### src/rtl/mul_array_arbiter.sv
// mul_array_arbiter: two-port round-robin front end for a single shared
// WIDTH x WIDTH -> 2*WIDTH array multiplier, with a one-deep registered
// result stage that supports backpressure.
// Optional feature: define MUL_ARB_SIGNED_EN to honour reqX_signed
// (two's complement operands); otherwise every operation is unsigned.

// Combinational array multiplier, exact unsigned 2*WIDTH product.
module mul_array #(
    parameter int WIDTH        = 8,
    parameter bit BEHAVIORAL   = 1'b0,
    parameter bit RIPPLE_CARRY = 1'b1
) (
    input  logic [WIDTH-1:0]   a,
    input  logic [WIDTH-1:0]   b,
    output logic [2*WIDTH-1:0] p
);
    localparam int PW = 2 * WIDTH;

    generate
        if (BEHAVIORAL) begin : g_behav
            assign p = {{WIDTH{1'b0}}, a} * {{WIDTH{1'b0}}, b};
        end else begin : g_array
            logic [PW-1:0] pp [WIDTH];
            genvar gi;
            // One shifted partial product per multiplier bit.
            for (gi = 0; gi < WIDTH; gi++) begin : g_pp
                assign pp[gi] = b[gi] ? ({{WIDTH{1'b0}}, a} << gi) : '0;
            end
            if (RIPPLE_CARRY) begin : g_ripple
                // Single linear accumulation chain over all rows.
                logic [PW-1:0] acc [WIDTH+1];
                assign acc[0] = '0;
                for (gi = 0; gi < WIDTH; gi++) begin : g_acc
                    assign acc[gi+1] = acc[gi] + pp[gi];
                end
                assign p = acc[WIDTH];
            end else begin : g_split
                // Even and odd rows accumulate in parallel, then merge,
                // halving the depth of the adder chain.
                logic [PW-1:0] ev [WIDTH+1];
                logic [PW-1:0] od [WIDTH+1];
                assign ev[0] = '0;
                assign od[0] = '0;
                for (gi = 0; gi < WIDTH; gi++) begin : g_acc
                    if (gi % 2 == 0) begin : g_even
                        assign ev[gi+1] = ev[gi] + pp[gi];
                        assign od[gi+1] = od[gi];
                    end else begin : g_odd
                        assign ev[gi+1] = ev[gi];
                        assign od[gi+1] = od[gi] + pp[gi];
                    end
                end
                assign p = ev[WIDTH] + od[WIDTH];
            end
        end
    endgenerate
endmodule

module mul_array_arbiter #(
    parameter int WIDTH        = 8,
    parameter bit BEHAVIORAL   = 1'b0,
    parameter bit RIPPLE_CARRY = 1'b1
) (
    input  logic               clk,
    input  logic               rst,
    input  logic               req0_valid,
    output logic               req0_ready,
    input  logic [WIDTH-1:0]   req0_a,
    input  logic [WIDTH-1:0]   req0_b,
    input  logic               req0_signed,
    input  logic               req1_valid,
    output logic               req1_ready,
    input  logic [WIDTH-1:0]   req1_a,
    input  logic [WIDTH-1:0]   req1_b,
    input  logic               req1_signed,
    output logic               rsp_valid,
    input  logic               rsp_ready,
    output logic               rsp_id,
    output logic [2*WIDTH-1:0] rsp_result
);
    typedef enum logic {EMPTY = 1'b0, FULL = 1'b1} state_t;

    state_t               state_reg, state_next;
    logic                 rr_ptr_reg, rr_ptr_next;
    logic                 rsp_id_reg, rsp_id_next;
    logic [2*WIDTH-1:0]   rsp_result_reg, rsp_result_next;

    logic                 can_issue, grant0, grant1, grant_any;
    logic [WIDTH-1:0]     op_a, op_b, mul_a, mul_b;
    logic [2*WIDTH-1:0]   mul_p, product;

    // Slot is free or being drained this cycle; nothing is granted in reset.
    assign can_issue = !rst && ((state_reg == EMPTY) || rsp_ready);
    assign grant0    = can_issue && req0_valid && (!req1_valid || !rr_ptr_reg);
    assign grant1    = can_issue && req1_valid && (!req0_valid ||  rr_ptr_reg);
    assign grant_any = grant0 || grant1;

    assign req0_ready = grant0;
    assign req1_ready = grant1;

    assign op_a = grant1 ? req1_a : req0_a;
    assign op_b = grant1 ? req1_b : req0_b;

`ifdef MUL_ARB_SIGNED_EN
    logic op_signed, neg_a, neg_b;
    assign op_signed = grant1 ? req1_signed : req0_signed;
    assign neg_a     = op_signed && op_a[WIDTH-1];
    assign neg_b     = op_signed && op_b[WIDTH-1];
    // Magnitudes: the most-negative value maps to its unsigned pattern, which is exact.
    assign mul_a     = neg_a ? (~op_a + WIDTH'(1)) : op_a;
    assign mul_b     = neg_b ? (~op_b + WIDTH'(1)) : op_b;
    assign product   = (neg_a ^ neg_b) ? (~mul_p + (2*WIDTH)'(1)) : mul_p;
`else
    logic unused_signed;
    assign unused_signed = req0_signed ^ req1_signed;
    assign mul_a         = op_a;
    assign mul_b         = op_b;
    assign product       = mul_p;
`endif

    mul_array #(
        .WIDTH        (WIDTH),
        .BEHAVIORAL   (BEHAVIORAL),
        .RIPPLE_CARRY (RIPPLE_CARRY)
    ) u_mul_array (
        .a (mul_a),
        .b (mul_b),
        .p (mul_p)
    );

    // Next-state: capture on grant, drain when consumed with nothing new.
    always_comb begin
        state_next      = state_reg;
        rr_ptr_next     = rr_ptr_reg;
        rsp_id_next     = rsp_id_reg;
        rsp_result_next = rsp_result_reg;
        if (grant_any) begin
            state_next      = FULL;
            rr_ptr_next     = !grant1;
            rsp_id_next     = grant1;
            rsp_result_next = product;
        end else if (rsp_ready) begin
            state_next = EMPTY;
        end
    end

    // State register with synchronous reset.
    always_ff @(posedge clk) begin
        if (rst) begin
            state_reg      <= EMPTY;
            rr_ptr_reg     <= 1'b0;
            rsp_id_reg     <= 1'b0;
            rsp_result_reg <= '0;
        end else begin
            state_reg      <= state_next;
            rr_ptr_reg     <= rr_ptr_next;
            rsp_id_reg     <= rsp_id_next;
            rsp_result_reg <= rsp_result_next;
        end
    end

    assign rsp_valid  = (state_reg == FULL);
    assign rsp_id     = rsp_id_reg;
    assign rsp_result = rsp_result_reg;
endmodule

### config.mk
export PLATFORM = ihp-sg13g2
export DESIGN_NAME = mul_array_arbiter
export DESIGN_NICKNAME = d
export VERILOG_FILES = /design/src/rtl/mul_array_arbiter.sv
export SDC_FILE = /design/constraint.sdc
export NUM_CORES = 1
export LEC_CHECK = 0
export BUFFER_PORTS_ARGS = -buffer_cell sg13g2_buf_2
export CAP_MARGIN = 20
export CORE_MARGIN = 35
export CORE_UTILIZATION = 64
export CTS_CLUSTER_DIAMETER = 30
export DETAILED_ROUTE_END_ITERATION = 6
export PLACE_DENSITY = 0.87
export SLEW_MARGIN = 20
export SYNTH_ARGS = -nofsm -noshare
export SYNTH_HDL_FRONTEND = slang
export SYNTH_SLANG_ARGS = --single-unit
export TNS_END_PERCENT = 50
### constraint.sdc
create_clock -name clk -period 3.25 [get_ports clk]
set_clock_uncertainty 0.15 [all_clocks]
set_input_delay 0.65 -clock clk [delete_from_list [all_inputs] [get_ports clk]]
set_output_delay 0.65 -clock clk [all_outputs]
set_load 0.005 [all_outputs]
==> parameters.txt, run 1 <==
Parameter                              Value

Hold path
  Number of instances on the worst hold path ... 2
  Worst Min Path Start ... rsp_id
  Path category of the worst min-delay check ... flop to flop
  Hold endpoint ... rsp_id

Pwr
  Power density normalized to cell area ... 152 nW/um^2
  Cell leakage power ... 335 nW
  Total power draw ... 0.00158 W
  Worst IR drop on VDD ... 3050 uV

Critical path
  Nature of the critical path startpoint ... input port
  Endpoint kind of the worst setup timing path ... flop
  Critical path data required time ... about 3200 ps
  Arrival time of the worst setup path ... 3010 ps
  Setup Crit Path Kind ... input port to flop
  R2r setup slk ... 520 ps
  Critical Path, Cell by Cell ... buf_2 -> buf_2 -> nand2_1 -> xnor2_1 -> xnor2_1 -> o21ai_1 -> a22oi_1 -> buf_1 -> nor2_1 -> o21ai_1 -> a221oi_1 -> xnor2_1 -> a21oi_2 -> nor4_1 -> a221oi_1 -> nor3_2 -> xnor2_1 -> a21oi_1
  Worst flop-to-flop path startpoint ... rr_ptr_reg
  Critical-path maximum fanout ... 8
  Critical path's slowest cell ... a221oi_1
  Reg2Reg Capture Point ... rsp_result[15]
  CP max stage delay ... 200 ps
  CP most frequent cell ... xnor2_1
  Reg2reg path depth ... 19

Global route
  Number of global-route vias before repair ... 5,590
  Number of antenna violations at the first check in global routing ... 0
  Total grt overflow ... 0
  Total GRT Usage ... under 10%
  Pin count of the biggest net entering global routing ... 9
  Global-route wire length before repair ... 33,500 um

STA
  Relative max-transition margin ... between 80 and 90%
  Max-fanout violation count ... 0
  Clock period minus final worst setup slack ... 3090 ps
  Worst Tran Pin Value ... 313 ps
  Fin crit share ... 95.0%
  Number of endpoints failing setup at the final stage ... 0
  Final hold viol count ... 0
  Unrepaired setup endpoints after global routing ... yes
  Pins Over Slew Limit ... 0
  Max Clk Rate ... 324 MHz

Yosys
  Yosys warns ... 1
  Number of unique standard cell types used by synthesis ... 39
  Top cell types by occurrence after synthesis ... 147 x nand2_1, 89 x xnor2_1, 80 x nor2_1
  Count leader, synth ... nand2_1
  Seq/Total Area, Yosys ... 9.38%
  Gate Count Post-Synth ... roughly 840
  Synthesized flop and latch total ... 19
  Portion of synthesized cell area occupied by the leading cell type ... 13.0%
  Mapped Area ... 9920 sq um
  Synth area leaders ... xnor2_1 13%, nand2_1 11%, dfrbpq_1 9.4%
  Most used flip-flop cell after synthesis ... dfrbpq_1
  Mean instance size in the synthesized netlist ... 11.9 sq um
  Biggest area consumer among synthesized cells ... xnor2_1

CTS
  Clock root buffer ... buf_4
  Inserted Clock Buffers ... 5
  CTS tree ... built
  # H-tree levels ... 2
  Clock Latency Late Sink ... 190 ps
  Clock transition at the register clock pins on the worst setup and hold paths after CTS ... 40 ps
  Total of hold buffers inserted after clock tree synthesis ... 0
  Number of clock sinks ... 19
  Clk buf depth ... 2

Floorplanning
  I/O pin count ... 59
  Count of standard-cell rows ... 32
  Initial Util ... 66.0%
  Die height ... around 200 um
  Floorplan Core Area ... 15,000 sq um
  Die width ... 195 um
  Tap cell count ... 0
  Die footprint ... between 30,000 and 40,000 sq um

Final layout
  Number of nets in the layout ... 1,012
  Count of filler cells inserted in the layout ... between 800 and 900
  Antenna cells ... 0
  Fraction of final layout cells sized beyond drive strength 1 ... ~12%
  Number of flip-flops under the largest register name ... 16
  Post-layout util ... a little under 70%
  Multi-input combinational cell area ... around 7600 sq um
  Area growth from synthesis to layout ... 5.01%
  Register area ... 931 sq um

Route
  Antenna Nets Post-Route ... 0
  DR vias ... ~5.9k
  Post-DR vias/cell ... 6.03
  Average routed wire per standard cell ... 21.6 um
  Pre-Repair DR Iteration Count ... 4
  Number of DRC violations after detailed routing ... 0
  Routed wire length ... about 21,000 um
  Drt first-iter violations ... around 320

Placed design
  Total half-perimeter wirelength after legalization and detailed placement ... 18,000 um
  Final estimated routing congestion in global placement ... 0.519
  Port Buffer Count ... 56

Run status
  Status ... completed

Flow run
  Maximum Capacitance Violations ... 0
[area by class of cell]
cell class	instances	area share, %
Timing Repair Buffer	186	15.1
Tie cell	19	1.32
Multi-Input combinational cell	724	72.7
Inverter	18	1.18
Clock inverter	1	0.0522
Sequential cell	19	8.93
Clock buffer	5	0.696
[per-layer routing]
layer / vias up / routed length, um / track usage [%] / share of wire [%]
Metal5: - / 44 / 0 / 0.21
Metal4: 4 / 920 / 0 / 4.4
Metal3: 189 / 9910 / 12.2 / 47
Metal2: 2602 / 10200 / 16.4 / 48
Metal1: 3069 / - / - / -
[worst max-delay path: cells and delay by family]
kind | cells | cell delay, ps
XOR/XNOR | 4 | 580
AO/OA/AOI/OAI | 7 | 990
AND/OR/NAND/NOR | 4 | 460
buffers and inverters | 3 | 350
[metrics by stage]
step / std cells / area (sq um) / TNS [ps] / hold WS, ps / setup slack (ps)
floorplan: 853 / 10100 / 0 / 130 / 237
global placement: 962 / 10300 / 0 / 134 / 21.7
detailed placement: 962 / 10300 / -177 / 138 / -59.7
CTS: 968 / 10400 / 0 / 149 / 129
global route: 972 / 10400 / -40.4 / 175 / -18.5
finish: 972 / 10400 / 0 / 143 / 162
[kinds of logic (layout without fill, tap and decap cells)]
logic type             Yosys count  in the layout  share of synthesized area [%]
AO/OA/AOI/OAI                  162            162                           16.8
XOR/XNOR                       124            124                           18.1
buffers and inverters           91            210                           14.3
flip-flops                      19             19                           9.38
multiplexers                    44             44                           8.10
other                            1             19                         0.0731
AND/OR/NAND/NOR                394            394                           33.2
[how the worst max path moves through the flow]
| stage | startpoint | end | slack [ps] | cells past startpoint |
|---|---|---|---|---|
| after floorplan | rst | rsp_result[15] | 240 | 18 |
| after global placement | req0_b[2] | rsp_result[14] | 20 | 17 |
| after detailed placement | req0_b[2] | rsp_result[12] | -60 | 17 |
| after CTS | req0_b[2] | rsp_result[12] | 130 | 17 |
| after global routing | req1_a[1] | rsp_result[15] | -20 | 17 |
| final | req0_b[4] | rsp_result[14] | 160 | 18 |
[repair_timing]
action | CTS | global route
endpoints found under the setup margin | 0 | 6
resized for setup | 0 | 3
setup buffers | 0 | 4
[cells in the final DEF (no fill, tap or decap), types with 8 or more instances in the layout]
cell type,n
nand2_1,146
xor2_1,35
nor2b_1,9
or2_1,13
a22oi_1,27
o21ai_1,72
nand2b_1,13
nand3_1,28
nor3_1,15
nand2_2,9
buf_2,73
tiehi,19
nor2_1,80
inv_1,17
buf_1,107
a221oi_1,16
a21o_1,8
dfrbpq_1,19
nand4_1,21
and2_1,40
a21oi_1,33
xnor2_1,89
mux2_1,41
[report_power, final]
part | internal (W) | switching (W)
registers | 0.000370 | 0.0000133
logic | 0.000498 | 0.000591
clock network | 0.0000574 | 0.0000528
total | 0.000926 | 0.000657
(Power assumes the default switching activity.)
==> inputs of run 2 (changes only) <==
--- a/config.mk
+++ b/config.mk
@@ -9,7 +9,7 @@
 export CAP_MARGIN = 20
 export CORE_MARGIN = 35
 export CORE_UTILIZATION = 64
-export CTS_CLUSTER_DIAMETER = 30
+export CTS_CLUSTER_DIAMETER = 80
 export DETAILED_ROUTE_END_ITERATION = 6
 export PLACE_DENSITY = 0.87
 export SLEW_MARGIN = 20
==> constraint.sdc (replaced) <==
create_clock -name clk -period 3.25 [get_ports clk]
set_clock_uncertainty 0.15 [all_clocks]
set_input_delay 0.325 -clock clk [delete_from_list [all_inputs] [get_ports clk]]
set_output_delay 0.325 -clock clk [all_outputs]
set_load 0.005 [all_outputs]
==> run 2 against run 1 <==
  * Sequential cell count is the same
  * Critical endpoint is now rsp_result[15]
  * Hold slack gained 21 ps
  * Clock-buffer cell count unchanged
  * Maximum frequency grew 3.6%
  * Largest cell class unchanged
==> parameters.txt, run 2 (synthesis results as in run 1) <==
Parameter                              Value

Run status
  Status ... completed

Final layout
  Area growth from synthesis to layout ... 0.0183%
  Number of flip-flops under the largest register name ... 16 (unchanged)
  Final standard cell area without fillers ... 9930 sq um (-4.8%)
  Fraction of final layout cells sized beyond drive strength 1 ... 10.4% (-1.2 points)
  Number of nets in the layout ... 957 (-5.4%)
  Antenna cells ... 0 (unchanged)
  Most frequent cells in the layout ... 147 x nand2_1, 89 x xnor2_1, 80 x nor2_1
  Leading cell type in the layout, fill and taps excluded ... nand2_1

Critical path
  Endpoint kind of the worst setup timing path ... flop
  Reg2reg path depth ... 19 (unchanged)
  Arrival time of the worst setup path ... 2910 ps (-100 ps)
  CP most frequent cell ... xnor2_1
  CP max stage delay ... 190 ps (about the same)
  Critical path data required time ... 3180 ps (about the same)
  Reg2Reg Capture Point ... rsp_result[15]
  Setup Crit Path Kind ... input port to flop
  Critical Path, Cell by Cell ... buf_2 -> nand2b_2 -> nand4_1 -> buf_8 -> buf_2 -> buf_1 -> mux2_2 -> xor2_1 -> xnor2_1 -> xnor2_1 -> xnor2_1 -> buf_1 -> nor3_1 -> a21o_1 -> a22oi_1 -> o21ai_1 -> a221oi_1 -> nor3_2 -> a221oi_1 -> nor2_1
  Worst flop-to-flop path startpoint ... rr_ptr_reg
  R2r setup slk ... 280 ps (-240 ps)
  Critical-path maximum fanout ... 8 (unchanged)
  Critical path's slowest cell ... mux2_2
  Nature of the critical path startpoint ... input port

CTS
  Inserted Clock Buffers ... 5 (unchanged)
  CTS tree ... built
  Total of hold buffers inserted after clock tree synthesis ... 0 (unchanged)
  Clock root buffer ... buf_4
  Post-cts gate resize count ... 0 (unchanged)
  # H-tree levels ... 2 (unchanged)
  Clk buf depth ... 2 (unchanged)
  Clock transition at the register clock pins on the worst setup and hold paths after CTS ... 40 ps (about the same)
  Clock Latency Late Sink ... 190 ps (about the same)
  Post CTS Setup Buffer Count ... 0 (unchanged)
  Number of clock sinks ... 19 (unchanged)

Pwr
  Relative contribution of sequential cells to total power ... 25.8% (+1.6 points)
  Total power draw ... 0.00149 W (-6.1%)
  Power density normalized to cell area ... 150 nW/um^2 (-1.4%)
  Cell leakage power ... 356 nW (+6.3%)
  Cell internal power dissipation ... 0.000862 W (-6.9%)
  Psw ... 0.000625 W (-4.9%)
  Worst IR drop on VDD ... 3990 uV (+31%)
  Share of total power in combinational logic ... 66.6% (-2.2 points)
  Switching Fraction ... 42.0% (+0.52 points)
  Part of the power in the clock network ... 7.5% (+0.5 points)

STA
  Max Clk Rate ... 336 MHz (+3.6%)
  Setup TNS after final layout ... 0 ps (unchanged)
  Max-fanout violation count ... 0 (unchanged)
  Final hold viol count ... 0 (unchanged)
  Pins Over Slew Limit ... 0 (unchanged)
  Fin crit share ... 91.7% (-3.3 points)
  Unrepaired setup endpoints after global routing ... no
  Clock period minus final worst setup slack ... 2980 ps (-108 ps)
  Worst Tran Pin Value ... 319 ps (+6.30 ps)
  Relative max-transition margin ... 87.3% (-0.25 points)
  Number of endpoints failing setup at the final stage ... 0 (unchanged)

Placed design
  Total half-perimeter wirelength after legalization and detailed placement ... 17,200 um (-4.2%)
  Placed cell areas ... 9840 sq um (-4.5%)
  Port Buffer Count ... 56 (unchanged)
  Final estimated routing congestion in global placement ... 0.519 (about the same)

Floorplanning
  Initial Util ... 66.0% (unchanged)
  Floorplan Core Area ... 15,000 sq um (unchanged)
  Die height ... 195 um (unchanged)
  Die footprint ... 37,800 sq um (unchanged)
  I/O pin count ... 59 (unchanged)
  Tap cell count ... 0 (unchanged)
  Die width ... 195 um (unchanged)
  Count of standard-cell rows ... 32 (unchanged)

Route
  Antenna Nets Post-Route ... 0 (unchanged)
  Number of DRC violations after detailed routing ... 0 (unchanged)
  DR vias ... 5,629 (-4.0%)
  Routed wire length ... 20,200 um (-3.7%)
  Average routed wire per standard cell ... 22.1 um (+2.1%)
  Pre-Repair DR Iteration Count ... 5 (+1)
  Drt first-iter violations ... 331 (+3.8%)
  Post-DR vias/cell ... 6.14 (+1.7%)

Global route
  Total grt overflow ... 0 (unchanged)
  Pin count of the biggest net entering global routing ... 9 (unchanged)
  Global-route wire length before repair ... 32,800 um (-2.1%)
  Total GRT Usage ... 6.91% (-0.14 points)
  Number of antenna violations at the first check in global routing ... 0 (unchanged)
  Number of global-route vias before repair ... 5,468 (-2.2%)

Hold path
  Path category of the worst min-delay check ... flop to flop
  Hold endpoint ... rsp_id
  Worst Min Path Start ... rsp_id
  Number of instances on the worst hold path ... 2 (unchanged)

Flow run
  Maximum Capacitance Violations ... 0 (unchanged)
-- run 2: routing by layer --
metal   track usage [%]  wire (um)
Metal5                0          4
Metal3             12.0       9880
Metal2             15.9       9550
Metal4           0.0899        808
-- run 2: worst max-delay path by stage --
stage | startpoint | to | slack [ps] | depth (start not counted)
2_1_floorplan | rst | rsp_result[15] | 560 | 18
3_3_place_gp | rst | rsp_result[12] | 180 | 18
3_5_place_dp | rst | rsp_result[12] | 90 | 18
4_1_cts | rsp_ready | rsp_result[12] | 280 | 18
5_1_grt | rr_ptr_reg | rsp_result[14] | 4 | 18
6_report | rsp_ready | rsp_result[15] | 270 | 20
-- run 2: final cells by class --
| type | count | area, sq um |
|---|---|---|
| fillers | 866 | 5110 |
| repair buffers | 131 | 1080 |
| inverters | 18 | 123 |
| flip-flops and latches | 19 | 931 |
| clock buffers | 5 | 72.6 |
| tie cells | 19 | 138 |
| clock inverters | 1 | 5.44 |
| multi-input cells | 724 | 7580 |
-- run 2: critical path: cells and delay by family --
| family | cells | cell delay [ps] |
|---|---|---|
| buf+inv | 5 | 650 |
| xor+xnor | 4 | 580 |
| mux | 1 | 190 |
| simple gates | 5 | 500 |
| compound gates | 5 | 660 |
-- run 2: power by group through the flow --
stage	Combinational, W	Sequential, W	Clock, W
6_report	0.000991	0.000384	0.000112
5_1_grt	0.00110	0.000387	0.000124
4_1_cts	0.000985	0.000385	0.000115
3_5_place_dp	0.000981	0.000388	0
3_3_place_gp	0.000961	0.000387	0
2_1_floorplan	0.000830	0.000387	0
-- run 2: through the flow --
| stage | worst slack, ps | hold slack [ps] | utilization, % | instances |
|---|---|---|---|---|
| floorplan | 562 | 130 | - | 853 |
| global placement | 179 | 134 | 65.4 | 911 |
| CTS | 282 | 165 | 66.0 | 917 |
| global route | 4.05 | 184 | 66.0 | 917 |
| detailed placement | 85.4 | 153 | 65.4 | 911 |
| finish | 270 | 164 | 66.0 | 917 |
